## config.mk

```make
export PLATFORM = asap7
export DESIGN_NAME = vga_capture
export DESIGN_NICKNAME = d
export VERILOG_FILES = /design/src/rtl/vga_capture.sv
export SDC_FILE = /design/constraint.sdc
export NUM_CORES = 1
export LEC_CHECK = 0
export ABC_AREA = 0
export BUFFER_PORTS_ARGS = -buffer_cell BUFx2_ASAP7_75t_R
export CAP_MARGIN = 20
export CORE_UTILIZATION = 45
export CORNER = TC
export DETAILED_ROUTE_END_ITERATION = 8
export GPL_TIMING_DRIVEN = 0
export PLACE_DENSITY = 0.68
export SETUP_SLACK_MARGIN = 20.0
export SYNTH_ARGS = -nofsm -noshare
export SYNTH_HDL_FRONTEND = slang
export SYNTH_SLANG_ARGS = --single-unit
```

## constraint.sdc

```tcl
# times in ps, capacitances in fF
create_clock -name sclk -period 450 [get_ports sclk]
set_clock_uncertainty 10 [all_clocks]
set_input_delay 45 -clock sclk [delete_from_list [all_inputs] [get_ports sclk]]
set_output_delay 45 -clock sclk [all_outputs]
set_load 10 [all_outputs]
```

## src/rtl/vga_capture.sv

```systemverilog
// vga_capture: locks onto an incoming VGA sync stream, measures line/frame
// totals and emits one write strobe per active pixel with its coordinates.
// Pixel data is aligned so that wr_en/wr_data appear two clocks after the
// vid_rgb pin sample that produced them.
module vga_capture #(
    parameter int H_ACT_START = 216,
    parameter int H_ACTIVE    = 800,
    parameter int V_ACT_START = 35,
    parameter int V_ACTIVE    = 480
) (
    input  logic        sclk,
    input  logic        s_rst_n,
    input  logic        vid_hsync,
    input  logic        vid_vsync,
    input  logic [23:0] vid_rgb,
    output logic        wr_en,
    output logic [23:0] wr_data,
    output logic [10:0] pix_x,
    output logic [9:0]  pix_y,
    output logic        frame_start,
    output logic        frame_done,
    output logic [10:0] h_total,
    output logic [9:0]  v_total,
    output logic        locked
);

    localparam logic [10:0] H_BEG  = 11'(H_ACT_START);
    localparam logic [11:0] H_END  = 12'(H_ACT_START + H_ACTIVE);
    localparam logic [10:0] H_LAST = 11'(H_ACT_START + H_ACTIVE - 1);
    localparam logic [9:0]  V_BEG  = 10'(V_ACT_START);
    localparam logic [10:0] V_END  = 11'(V_ACT_START + V_ACTIVE);
    localparam logic [9:0]  V_LAST = 10'(V_ACT_START + V_ACTIVE - 1);

    typedef enum logic [1:0] {
        WAIT_VS = 2'd0,
        MEASURE = 2'd1,
        CAPTURE = 2'd2
    } state_t;

    // sync/data input stage plus one extra data stage so the pixel lines up
    // with the counters that describe it
    logic        hs_q, vs_q, hs_prev_q, vs_prev_q;
    logic [23:0] rgb_q, pix_rgb_q;

    logic [10:0] h_cnt_q, h_cnt_d, h_total_q, h_total_d;
    logic [9:0]  v_cnt_q, v_cnt_d, v_total_q, v_total_d;
    logic        h_seen_q, h_seen_d, v_seen_q, v_seen_d;
    state_t      state_q, state_d;
    logic [1:0]  frames_q, frames_d;

    logic        wr_en_q, wr_en_d;
    logic [23:0] wr_data_q, wr_data_d;
    logic [10:0] pix_x_q, pix_x_d;
    logic [9:0]  pix_y_q, pix_y_d;
    logic        frame_start_q, frame_start_d;
    logic        last_pix_q, last_pix_d;
    logic        frame_done_q, frame_done_d;

    logic        hs_rise, vs_rise;
    logic [10:0] h_meas;
    logic [9:0]  v_meas;
    logic        h_ok, v_ok, active;

    assign hs_rise = hs_q & ~hs_prev_q;
    assign vs_rise = vs_q & ~vs_prev_q;
    // counter value plus one is the length of the line/frame just ended
    assign h_meas  = h_cnt_q + 11'd1;
    assign v_meas  = v_cnt_q + 10'd1;
    assign h_ok    = {1'b0, h_total_q} >= H_END;
    assign v_ok    = {1'b0, v_meas} >= V_END;

    assign active = (state_q == CAPTURE) &&
                    (v_cnt_q >= V_BEG) && ({1'b0, v_cnt_q} < V_END) &&
                    (h_cnt_q >= H_BEG) && ({1'b0, h_cnt_q} < H_END);

    // input registers and rise-detect history
    always_ff @(posedge sclk or negedge s_rst_n) begin
        if (!s_rst_n) begin
            hs_q      <= 1'b0;
            vs_q      <= 1'b0;
            hs_prev_q <= 1'b0;
            vs_prev_q <= 1'b0;
            rgb_q     <= '0;
            pix_rgb_q <= '0;
        end else begin
            hs_q      <= vid_hsync;
            vs_q      <= vid_vsync;
            hs_prev_q <= hs_q;
            vs_prev_q <= vs_q;
            rgb_q     <= vid_rgb;
            pix_rgb_q <= rgb_q;
        end
    end

    // position counters and line/frame length measurement
    always_comb begin
        h_cnt_d   = h_cnt_q;
        v_cnt_d   = v_cnt_q;
        h_total_d = h_total_q;
        v_total_d = v_total_q;
        h_seen_d  = h_seen_q | hs_rise;
        v_seen_d  = v_seen_q | vs_rise;
        if (hs_rise)
            h_cnt_d = '0;
        else if (h_cnt_q != 11'h7FF)
            h_cnt_d = h_meas;
        // vsync wins when both rise together, so no extra line is counted
        if (vs_rise)
            v_cnt_d = '0;
        else if (hs_rise && v_cnt_q != 10'h3FF)
            v_cnt_d = v_meas;
        // the first rise after reset has no predecessor to measure from
        if (hs_rise && h_seen_q)
            h_total_d = h_meas;
        if (vs_rise && v_seen_q)
            v_total_d = v_meas;
    end

    // lock FSM; frames_q counts frame boundaries seen while measuring so
    // capture needs two complete, consistent frames before it starts
    always_comb begin
        state_d  = state_q;
        frames_d = frames_q;
        case (state_q)
            WAIT_VS: begin
                if (vs_rise) begin
                    state_d  = MEASURE;
                    frames_d = 2'd1;
                end
            end
            MEASURE: begin
                if (vs_rise) begin
                    if (frames_q == 2'd2 && v_seen_q && v_meas == v_total_q && h_ok && v_ok)
                        state_d = CAPTURE;
                    else if (frames_q != 2'd2)
                        frames_d = frames_q + 2'd1;
                end
            end
            CAPTURE: begin
                if ((vs_rise && v_meas != v_total_q) || (hs_rise && h_meas != h_total_q)) begin
                    state_d  = MEASURE;
                    frames_d = vs_rise ? 2'd1 : 2'd0;
                end
            end
            default: begin
                state_d  = WAIT_VS;
                frames_d = 2'd0;
            end
        endcase
    end

    // output write port; coordinates and data hold between strobes
    always_comb begin
        wr_en_d       = active;
        wr_data_d     = wr_data_q;
        pix_x_d       = pix_x_q;
        pix_y_d       = pix_y_q;
        frame_start_d = active && h_cnt_q == H_BEG && v_cnt_q == V_BEG;
        last_pix_d    = active && h_cnt_q == H_LAST && v_cnt_q == V_LAST;
        frame_done_d  = last_pix_q;
        if (active) begin
            wr_data_d = pix_rgb_q;
            pix_x_d   = h_cnt_q - H_BEG;
            pix_y_d   = v_cnt_q - V_BEG;
        end
    end

    // state registers
    always_ff @(posedge sclk or negedge s_rst_n) begin
        if (!s_rst_n) begin
            h_cnt_q       <= '0;
            v_cnt_q       <= '0;
            h_total_q     <= '0;
            v_total_q     <= '0;
            h_seen_q      <= 1'b0;
            v_seen_q      <= 1'b0;
            state_q       <= WAIT_VS;
            frames_q      <= 2'd0;
            wr_en_q       <= 1'b0;
            wr_data_q     <= '0;
            pix_x_q       <= '0;
            pix_y_q       <= '0;
            frame_start_q <= 1'b0;
            last_pix_q    <= 1'b0;
            frame_done_q  <= 1'b0;
        end else begin
            h_cnt_q       <= h_cnt_d;
            v_cnt_q       <= v_cnt_d;
            h_total_q     <= h_total_d;
            v_total_q     <= v_total_d;
            h_seen_q      <= h_seen_d;
            v_seen_q      <= v_seen_d;
            state_q       <= state_d;
            frames_q      <= frames_d;
            wr_en_q       <= wr_en_d;
            wr_data_q     <= wr_data_d;
            pix_x_q       <= pix_x_d;
            pix_y_q       <= pix_y_d;
            frame_start_q <= frame_start_d;
            last_pix_q    <= last_pix_d;
            frame_done_q  <= frame_done_d;
        end
    end

    assign wr_en       = wr_en_q;
    assign wr_data     = wr_data_q;
    assign pix_x       = pix_x_q;
    assign pix_y       = pix_y_q;
    assign frame_start = frame_start_q;
    assign frame_done  = frame_done_q;
    assign h_total     = h_total_q;
    assign v_total     = v_total_q;
    assign locked      = (state_q == CAPTURE);

endmodule

```

==> results by group, run 1 <==
Drt
  • Routed wl M3: 976 um
  • WL per Instance: 1.668 um
  • Via density: around 6.0
  • DRC viols: 0
  • TritonRoute pass-1 iters: 3
  • DR WL M4: 139 um
  • Post-Route WL: 1915 um
  • Via Count: 6917
  • WL M2: 738 um
  • Initial DRC Count: 185
  • Post-route ant nets: 0

Placed design
  • Detailed placement HPWL: 1374 um
  • DP Worst Slack: 20.92 ps
  • Number of port buffers: slightly below 100
  • Placed cell areas: 119.0 um^2
  • GP Congestion: 0.5347

CTS
  • CTS Buf Count: 17
  • H-tree level count: 4
  • TritonCTS Sinks: roughly 150
  • Root Buffer: BUFx4
  • Clock buffer depth: 2
  • CTS tree: done
  • Clk Latency, worst-skew pair: 86 ps
  • Worst-path clk slew: 16 ps

Global routing
  • Vias in the first global route: 6353
  • Pin count of the biggest net entering global routing: 44
  • Global-route wire length before repair: 3071 um
  • Congestion Overflow GR: 0
  • Gr usage total: 0.08354

Cells and area
  • Area growth syn-to-layout: 32.22%
  • Share of layout cells above drive strength 1: 0.3988
  • N_diodes: 0
  • Final Cell Area: 133.8 um^2
  • Filler Cells Inserted: 1216
  • Nets: ~1100

Timing
  • Minimum clock period: 418.4 ps
  • RSZ-0062 raised after global routing: no
  • Setup tns final: 0 ps
  • Final Setup Violations: 0
  • Slew HR: 0.3760
  • Fin. max-slew vios: 0
  • Tightest Pin Transition: 199.7 ps
  • Fin. Hold Viols: 0
  • Post-route setup slack: 31.62 ps
  • Period Utilization, post-route: 0.9297
  • Fmax: 2.390 GHz

Yosys
  • Synth top area cells: DFFASRHQNx1, INVx1, OA21x2, AO21x1, XNOR2x2
  • Synth warn: 1
  • Mapped Cells: 648
  • Fraction of registers with async set/reset: 1.000
  • Synth top area share: 0.5582
  • Count of cell types in the netlist: 34
  • Yosys reg bits: between 100 and 150
  • Top FF cell, synth: DFFASRHQNx1
  • Synth top cells by count: DFFASRHQNx1, INVx1, AO21x1
  • Post-synth design cell area: 101.2 um^2
  • Top-count cell post-synth: DFFASRHQNx1
  • Syn avg cell area: 0.1561 um^2
  • Seq/Total Area, Yosys: 0.5582
  • Synth area leader: DFFASRHQNx1

Critical path
  • Crit. End Element: register
  • Arrival @ worst endpoint: 474 ps
  • Setup CP Type: reg2reg
  • Crit path required time: 506 ps
  • Startpoint types: register
  • Worst-path fanout max: 10

Floorplan
  • Die extent in y: 17.00 um
  • I/O Pins: 98
  • Die ar.: roughly 290 um^2
  • Initial Util: 0.4555
  • Core area: between 200 and 250 um^2
  • Row count: 55
  • Die width: about 17 um

Pwr
  • Max VDD drop: 2913 uV
  • Leak: 0.1080 uW
  • Pwr Density: about 6200 nW/um^2

Outcome
  • Run status: completed

Run
  • Max Cap Viol: 0

Worst hold path
  • Hold Path Class: in2reg
## final timing paths
kind	from	end	slack, ps	cells past startpoint
setup / recovery	v_cnt_q[0]$_DFFE_PN0P_	frames_q[1]$_DFFE_PN0P_	32	11
hold / removal	vid_rgb[3]	rgb_q[3]$_DFF_PN0_	4	4
setup reg to reg	v_cnt_q[0]$_DFFE_PN0P_	frames_q[1]$_DFFE_PN0P_	32	11
hold reg to reg	rgb_q[20]$_DFF_PN0_	pix_rgb_q[20]$_DFF_PN0_	31	1
max in group asynchronous	s_rst_n	pix_y[4]$_DFFE_PN0P_	309	7
min in group asynchronous	s_rst_n	pix_rgb_q[11]$_DFF_PN0_	11	5
## final cells by class
type	count	area, um^2	area share
tie cells	149	6.517	0.04871
plain buffers	38	3.528	0.02637
multi-input cells	342	36.28	0.2711
clock inverters	14	2.887	0.02158
well taps	110	3.208	0.02398
clock buffers	17	3.368	0.02517
inverters	118	5.176	0.03869
repair buffers	211	16.34	0.1222
flip-flops and latches	149	56.48	0.4222
## cell usage in the layout, fill, tap and decap left out, types with 2 or more instances in the layout
master / n
AND2x2: 30
AND3x1: 15
AND4x1: 5
AND5x1: 5
AO21x1: 49
AO221x1: 2
AO22x1: 3
AO32x1: 2
AOI21x1: 4
AOI221x1: 2
BUFx10: 16
BUFx16f: 2
BUFx2: 222
BUFx3: 11
BUFx4: 2
BUFx4f: 7
BUFx6f: 5
CKINVDCx5p33: 4
CKINVDCx6p67: 2
DFFASRHQNx1: 149
INVx1: 117
INVx4: 2
INVx8: 3
NAND2x1: 43
NAND3x1: 4
NOR2x1: 21
NOR3x1: 3
OA211x2: 3
OA21x2: 45
OA31x2: 2
OAI21x1: 10
OR2x2: 10
OR3x1: 20
OR4x1: 12
OR5x1: 5
TIEHIx1: 149
XNOR2x1: 2
XNOR2x2: 25
XOR2x2: 16
## registers in the layout, summed over array words and instances (netlist names)
signal,cells
frame_done,1
frame_done_d,1
frame_start,1
frames_q,2
h_cnt_q,11
h_seen_q,1
h_total,11
hs_prev_q,1
hs_q,1
pix_rgb_q,24
pix_x,11
pix_y,10
rgb_q,24
state_q,2
v_cnt_q,10
v_seen_q,1
v_total,10
vs_prev_q,1
vs_q,1
wr_data,24
wr_en,1
## where the power goes
part	leakage, uW	internal (uW)	switching, uW
combinational	0.0773	77.1	95.6
clock	0.00713	178	181
sequential	0.0236	284	13.3
total	0.108	539	290
## worst max-delay path: stages, from the launching register on
cell and delay, ps:
DFFASRHQNx1 59, BUFx4f 30, OR4x1 38, BUFx6f 23
OR3x1 32, BUFx6f 23, XNOR2x1 21, OR4x1 43
OR3x1 36, OA21x2 27, AOI21x1 21, OA31x2 33
## logic make-up after synthesis
logic type	count (synthesis)	share of synthesized area
buffers and inverters	156	0.08357
other	1	0.0004323
xor gates and xnor gates	43	0.06844
and+or+nand+nor	174	0.1608
DFF	149	0.5582
AOI/OAI and AO/OA	125	0.1285
## stage by stage
stage / std cells / total power, uW / hold WS (ps) / util
6_report: 1148 / 828.6 / 4.236 / 0.6023
5_1_grt: 1148 / 854.5 / 0.1632 / 0.6023
4_1_cts: 1142 / 830.4 / 0.2282 / 0.5990
3_5_place_dp: 1006 / 457.6 / 36.91 / 0.5359
3_3_place_gp: 1003 / 453.8 / 36.71 / 0.5309
2_1_floorplan: 796 / 424.7 / 13.84 / -
## layer usage
metal | part of all wire | track usage
M7 | 0 | 0
M6 | 0 | 0
M5 | 0.031 | 0.02308
M4 | 0.073 | 0.02681
M3 | 0.51 | 0.1678
M2 | 0.39 | 0.1936
## timing repair
action                                  4_1_cts  5_1_grt
setup buffers                                 2        3
endpoints found under the setup margin       21       39
pin swaps                                     0        3
hold buffers                                103        3
endpoints found under the hold margin        69        3
gates resized for setup                       1       11
(Power assumes the default switching activity.)
==> inputs of run 2 (changes only) <==
CTS_BUF_LIST = BUFx8_ASAP7_75t_R   (was not set)
RECOVER_POWER = 100   (was not set)
SETUP_SLACK_MARGIN = 10.0   (was 20.0)
==> run 2 against run 1 <==
Combinational power shrank 8%; highest routed layer unchanged; global-route usage shrank 0.28 points; non-clock buffer count decreased by 48; clock-buffer cell count stayed put; design area is 3.8% lower; via count is 3.5% lower; flip-flop and latch count did not move; sequential power is essentially flat; first-iteration DRC count shrank 35%; core utilization decreased by 2.3 points.
==> results by group, run 2 (synthesis results as in run 1) <==
Pwr
  • Leak: 0.1011 uW (-6.4%)
  • Sequential Power Share: 0.379 (+0.020)
  • Max VDD drop: 2823 uV (-3.1%)
  • Sw Ratio: 0.3592 (+0.009258)
  • P_sw: 280.9 uW (-3.1%)
  • Combinational power share: 0.205 (-0.004)
  • Int Pwr: 501.0 uW (-7.0%)
  • Clock share of power: 0.416 (-0.017)
  • Pwr Density: 6078 nW/um^2 (-1.9%)

Timing
  • Fmax: 2.317 GHz (-3.1%)
  • Final Setup Violations: 0 (unchanged)
  • Fin. Hold Viols: 0 (unchanged)
  • Period Utilization, post-route: 0.9592 (+0.02945)
  • Tightest Pin Transition: 201.6 ps (+1.900 ps)
  • Worst hold margin: 4.699 ps (+0.4631 ps)
  • Setup tns final: 0 ps (unchanged)
  • Minimum clock period: 431.6 ps (+13.25 ps)
  • Post-route setup slack: 18.37 ps (-13.25 ps)
  • Slew HR: 0.3701 (-0.005939)
  • RSZ-0062 raised after global routing: no
  • Fin. max-slew vios: 0 (unchanged)

Critical path
  • R2r endpoint: frames_q[1]$_DFFE_PN0P_
  • FF-to-FF setup slack: 18 ps (-13 ps)
  • Crit. End Element: register
  • Worst-path fanout max: 7 (-3)
  • Crit path required time: 485 ps (-21 ps)
  • Worst r2r path cells: 10 (-1)
  • Arrival @ worst endpoint: 467 ps (-7 ps)
  • Startpoint types: register
  • Setup CP Type: reg2reg
  • Reg2reg start: v_cnt_q[3]$_DFFE_PN0P_

Floorplan
  • Row count: 55 (unchanged)
  • Die extent in y: 17.00 um (unchanged)
  • Die width: 17.00 um (unchanged)
  • Die ar.: 288.8 um^2 (unchanged)
  • Core area: 222.1 um^2 (unchanged)
  • Initial Util: 0.4555 (unchanged)
  • I/O Pins: 98 (unchanged)

Drt
  • DR WL M4: 130 um (-6.5%)
  • WL M2: 711 um (-3.7%)
  • Routed wl M3: 934 um (-4.3%)
  • Initial DRC Count: 120 (-35%)
  • Via density: 6.071 (+0.76%)
  • Post-Route WL: 1847 um (-3.6%)
  • Post-route ant nets: 0 (unchanged)
  • Via Count: 6678 (-3.5%)
  • DRC viols: 0 (unchanged)
  • WL per Instance: 1.679 um (+0.66%)
  • TritonRoute pass-1 iters: 3 (unchanged)

Cells and area
  • N_diodes: 0 (unchanged)
  • Nets: 1006 (-4.6%)
  • Final Cell Area: 128.7 um^2 (-3.8%)
  • Share of layout cells above drive strength 1: 0.3677 (-0.03117)
  • Commonest cells after routing, fill and taps aside: BUFx2, DFFASRHQNx1, TIEHIx1
  • Area growth syn-to-layout: 27.15%
  • Commonest non-fill, non-tap cell in the layout: BUFx2

Placed design
  • Number of port buffers: 97 (unchanged)
  • DP Worst Slack: 20.92 ps (unchanged)
  • GP Congestion: 0.5347 (unchanged)
  • Detailed placement HPWL: 1374 um (unchanged)
  • Placed cell areas: 119.0 um^2 (unchanged)

CTS
  • H-tree level count: 4 (unchanged)
  • Clk Latency, worst-skew pair: 65 ps (-21 ps)
  • Worst-path clk slew: 18 ps (+2 ps)
  • CTS Buf Count: 17 (unchanged)
  • Root Buffer: BUFx8
  • CTS tree: done
  • TritonCTS Sinks: 149 (unchanged)
  • Clock buffer depth: 2 (unchanged)

Global routing
  • Gr usage total: 0.08074 (-0.002801)
  • Pin count of the biggest net entering global routing: 45 (+2.3%)
  • Vias in the first global route: 6158 (-3.1%)
  • Congestion Overflow GR: 0 (unchanged)
  • Global-route wire length before repair: 2957 um (-3.7%)

Outcome
  • Run status: completed

Worst hold path
  • Worst hold stages: 3 (-1)
  • Hold path start: vid_vsync
  • Hold Path Class: in2reg
  • WHS Endpoint: vs_q$_DFF_PN0_

Run
  • Max Cap Viol: 0 (unchanged)
==> run 2: how the worst max path moves through the flow <==
| stage | startpoint | end | slack (ps) | cells after the start |
|---|---|---|---|---|
| 2_1_floorplan | v_cnt_q[3]$_DFFE_PN0P_ | frames_q[1]$_DFFE_PN0P_ | 49 | 10 |
| 3_3_place_gp | h_cnt_q[2]$_DFFE_PN0P_ | frames_q[1]$_DFFE_PN0P_ | 22 | 10 |
| 3_5_place_dp | h_cnt_q[4]$_DFFE_PN0P_ | wr_data[9]$_DFFE_PN0P_ | 21 | 11 |
| 4_1_cts | h_cnt_q[4]$_DFFE_PN0P_ | wr_data[9]$_DFFE_PN0P_ | 15 | 11 |
| 5_1_grt | h_cnt_q[3]$_DFFE_PN0P_ | wr_data[0]$_DFFE_PN0P_ | 5 | 12 |
| 6_report | v_cnt_q[3]$_DFFE_PN0P_ | frames_q[1]$_DFFE_PN0P_ | 18 | 10 |
==> run 2: what timing repair did <==
| item | 4_1_cts | 5_1_grt |
|---|---|---|
| hold buffers | 53 | 8 |
| gates resized for setup | 0 | 3 |
| endpoints found under the setup margin | 0 | 27 |
| endpoints found under the hold margin | 69 | 12 |
| setup buffers | 0 | 2 |
==> run 2: routing by layer <==
metal  global-route usage  vias up  part of all wire
M6                      0        0                 0
M3                 0.1599      298              0.51
M1                      -     2557                 -
M4                0.02434       73             0.070
M2                 0.1870     3750              0.38
M7                      0        -                 0
M5                0.02721        0             0.038
==> run 2: power by group through the flow <==
stage                     registers, uW  logic [uW]  clock network, uW
final                               297         160                325
after global routing                298         168                342
after CTS                           297         162                330
after detailed placement            304         154                  0
after global placement              304         150                  0
after floorplan                     302         122                  0
==> run 2: final cells by class <==
class / count / area (um^2)
plain buffers: 38 / 3.251
clock buffers: 17 / 2.974
clock inverters: 14 / 2.887
fillers: 1255 / 93.47
inverters: 118 / 5.161
multi-input cells: 342 / 36.26
flip-flops and latches: 149 / 56.48
well taps: 110 / 3.208
tie cells: 149 / 6.517
repair buffers: 163 / 11.91
==> run 2: worst max-delay path: stages (launching register included) <==
cell and delay, ps:
DFFASRHQNx1 84, OR4x1 48, BUFx6f 23, OR3x1 32, BUFx6f 23, XNOR2x1 21
OR4x1 43, OR3x1 40, OA21x2 30, AOI21x1 22, OA31x2 34
==> run 2: metrics by stage <==
stage	instances	utilization	power, uW
global route	1100	0.5792	807.5
floorplan	796	-	424.7
detailed placement	1006	0.5359	457.6
global placement	1003	0.5309	453.8
CTS	1090	0.5797	788.8
finish	1100	0.5792	782.0
==> inputs of run 3 (changes only) <==
clock period = 440 ps   (was 450 ps; I/O delays follow)
==> run 3 against run 2 <==
Via count is 0.43% higher; hold slack worse by 0.69 ps; clock power is 2% higher; fmax is 1.4% higher; global-route usage hardly changed; total power is 2.6% higher; clock-buffer cell count stayed put; wire length is 0.43% higher; non-clock buffer count is 5 higher; die area stayed put; first-iteration DRC count is 3.3% higher; core utilization is 0.26 points higher; critical endpoint unchanged; largest power group unchanged.
==> results by group, run 3 (synthesis results as in run 1) <==
Outcome
  • Run status: completed

Cells and area
  • Commonest non-fill, non-tap cell in the layout: BUFx2
  • Nets: 1011 (+0.50%)
  • Final Cell Area: 129.2 um^2 (+0.44%)
  • N_diodes: 0 (unchanged)
  • Commonest cells after routing, fill and taps aside: BUFx2, DFFASRHQNx1, TIEHIx1
  • Area growth syn-to-layout: 27.71%
  • Post-Layout Cell Count: 1105 (+0.45%)
  • Share of layout cells above drive strength 1: 0.3719 (+0.004183)
  • Utilization after layout: 0.5818 (+0.002560)

Timing
  • Minimum clock period: 425.7 ps (-5.885 ps)
  • Period Utilization, post-route: 0.9676 (+0.008426)
  • Final Setup Violations: 0 (unchanged)
  • Tightest Pin Transition: 202.3 ps (+0.7071 ps)
  • Setup tns final: 0 ps (unchanged)
  • Fmax: 2.349 GHz (+1.4%)
  • Fin. Hold Viols: 0 (unchanged)
  • RSZ-0062 raised after global routing: no
  • Fin. max-slew vios: 0 (unchanged)
  • Post-route setup slack: 14.25 ps (-4.115 ps)
  • Slew HR: 0.3679 (-0.002210)

Global routing
  • M2 usage: 0.1878 (+0.0008142)
  • Pin count of the biggest net entering global routing: 45 (unchanged)
  • GRT M3 Usage: 0.1603 (+0.0004206)
  • Global-route wire length before repair: 2969 um (+0.41%)
  • M4 GRT Util: 0.02434 (unchanged)
  • Vias in the first global route: 6168 (+0.16%)
  • Gr usage total: 0.08098 (+0.0002459)
  • Busiest grt layer: M2
  • Congestion Overflow GR: 0 (unchanged)

Critical path
  • Critical path depth: 11 (+1)
  • Crit. End Element: register
  • Worst-path fanout max: 8 (+1)
  • Worst r2r path cells: 11 (+1)
  • R2r endpoint: frames_q[1]$_DFFE_PN0P_
  • CP max-delay cell: DFFASRHQNx1
  • Startpoint types: register
  • Max stage delay on crit path: 55 ps (-29 ps)
  • FF-to-FF setup slack: 14 ps (-4 ps)
  • Setup CP Type: reg2reg
  • Cell Chain, Critical Path: BUFx2 -> OR4x1 -> BUFx6f -> OR3x1 -> BUFx6f -> XNOR2x1 -> OR4x1 -> OR3x1 -> OA21x2 -> AOI21x1 -> OA31x2
  • Arrival @ worst endpoint: 461 ps (-6 ps)
  • CP delay by family, top: simple AND/OR/NAND/NOR gates
  • Buffers & Inverters on Critical Path: 3 (+1)
  • Reg2reg start: v_cnt_q[2]$_DFFE_PN0P_
  • Crit path required time: 475 ps (-10 ps)

CTS
  • H-tree level count: 4 (unchanged)
  • CTS tree: done
  • Clock buffer depth: 2 (unchanged)
  • Root Buffer: BUFx8
  • Clk Latency, worst-skew pair: 65 ps (about the same)
  • Worst-path clk slew: 20 ps (about the same)
  • TritonCTS Sinks: 149 (unchanged)
  • CTS Buf Count: 17 (unchanged)

Worst hold path
  • Hold Path Class: in2reg
  • WHS Endpoint: rgb_q[21]$_DFF_PN0_
  • Hold path start: vid_rgb[21]
  • Worst hold stages: 3 (unchanged)

Drt
  • WL per Instance: 1.679 um (about the same)
  • TritonRoute pass-1 iters: 3 (unchanged)
  • Post-route ant nets: 0 (unchanged)
  • DRC viols: 0 (unchanged)
  • Initial DRC Count: 124 (+3.3%)
  • Via Count: 6707 (+0.43%)
  • Post-Route WL: 1855 um (+0.43%)
  • Via density: 6.070 (about the same)

Floorplan
  • Core area: 222.1 um^2 (unchanged)
  • Row count: 55 (unchanged)
  • Die width: 17.00 um (unchanged)
  • I/O Pins: 98 (unchanged)
  • Die ar.: 288.8 um^2 (unchanged)
  • Initial Util: 0.4555 (unchanged)
  • Die extent in y: 17.00 um (unchanged)

Placed design
  • Number of port buffers: 97 (unchanged)
  • GP Congestion: 0.5347 (unchanged)
  • Inst Count DP: 1006 (unchanged)
  • DP Worst Slack: 10.92 ps (-10.00 ps)
  • Detailed placement HPWL: 1374 um (unchanged)
  • Placed cell areas: 119.0 um^2 (unchanged)

Pwr
  • Pwr Density: 6210 nW/um^2 (+2.2%)
  • Leak: 0.1020 uW (+0.90%)
  • Max VDD drop: 2885 uV (+2.2%)

Run
  • Max Cap Viol: 0 (unchanged)
[run 3: cell types whose count changed in the layout (fill, tap and decap cells not counted), sizes merged]
cell	delta
BUF	+5
[run 3: where the power goes]
part / internal [uW] / switching, uW
registers: 290 / 13.5
logic: 70.6 / 95.5
clock network: 154 / 179
total: 515 / 288
[run 3: worst max path at each step]
stage / slack [ps] / from / end
floorplan: 39 / v_cnt_q[3]$_DFFE_PN0P_ / frames_q[1]$_DFFE_PN0P_
global placement: 12 / h_cnt_q[2]$_DFFE_PN0P_ / frames_q[1]$_DFFE_PN0P_
detailed placement: 11 / h_cnt_q[4]$_DFFE_PN0P_ / wr_data[9]$_DFFE_PN0P_
CTS: 9 / h_cnt_q[3]$_DFFE_PN0P_ / wr_data[9]$_DFFE_PN0P_
global route: 6 / h_cnt_q[3]$_DFFE_PN0P_ / wr_data[0]$_DFFE_PN0P_
finish: 14 / v_cnt_q[2]$_DFFE_PN0P_ / frames_q[1]$_DFFE_PN0P_
[run 3: repair_timing]
item / 4_1_cts / 5_1_grt
endpoints found under the setup margin: 21 / 39
hold endpoints to repair: 69 / 4
setup buffers: 2 / 2
hold buffers: 60 / 4
resized for setup: 1 / 10
pin swaps: 0 / 2
[run 3: routing by layer]
metal / routed length, um / vias to the layer above
M7: 0 / -
M3: 934 / 295
M6: 0 / 0
M1: - / 2567
M2: 720 / 3773
M4: 129 / 72
M5: 71 / 0
[run 3: layout make-up]
cell class                 instances  area [um^2]
buffer                            38        3.412
clock buffer                      17        2.974
clock inverter                    14        2.887
fill                            1261        92.90
inverter                         118        5.176
multi-input combinational        342        36.26
sequential                       149        56.48
tap                              110        3.208
tie                              149        6.517
timing repair buffer             168        12.31
[run 3: worst min-delay path, cell delays in order]
cell   delay, ps
BUFx2         15
BUFx2         17
BUFx2         17
[run 3: through the flow]
| step | hold slack (ps) | power, uW |
|---|---|---|
| after floorplan | 12.84 | 434.4 |
| after global placement | 36.71 | 464.1 |
| after detailed placement | 36.91 | 468.0 |
| after CTS | 0.05523 | 808.4 |
| after global routing | 0.008132 | 828.5 |
| final | 4.013 | 802.4 |
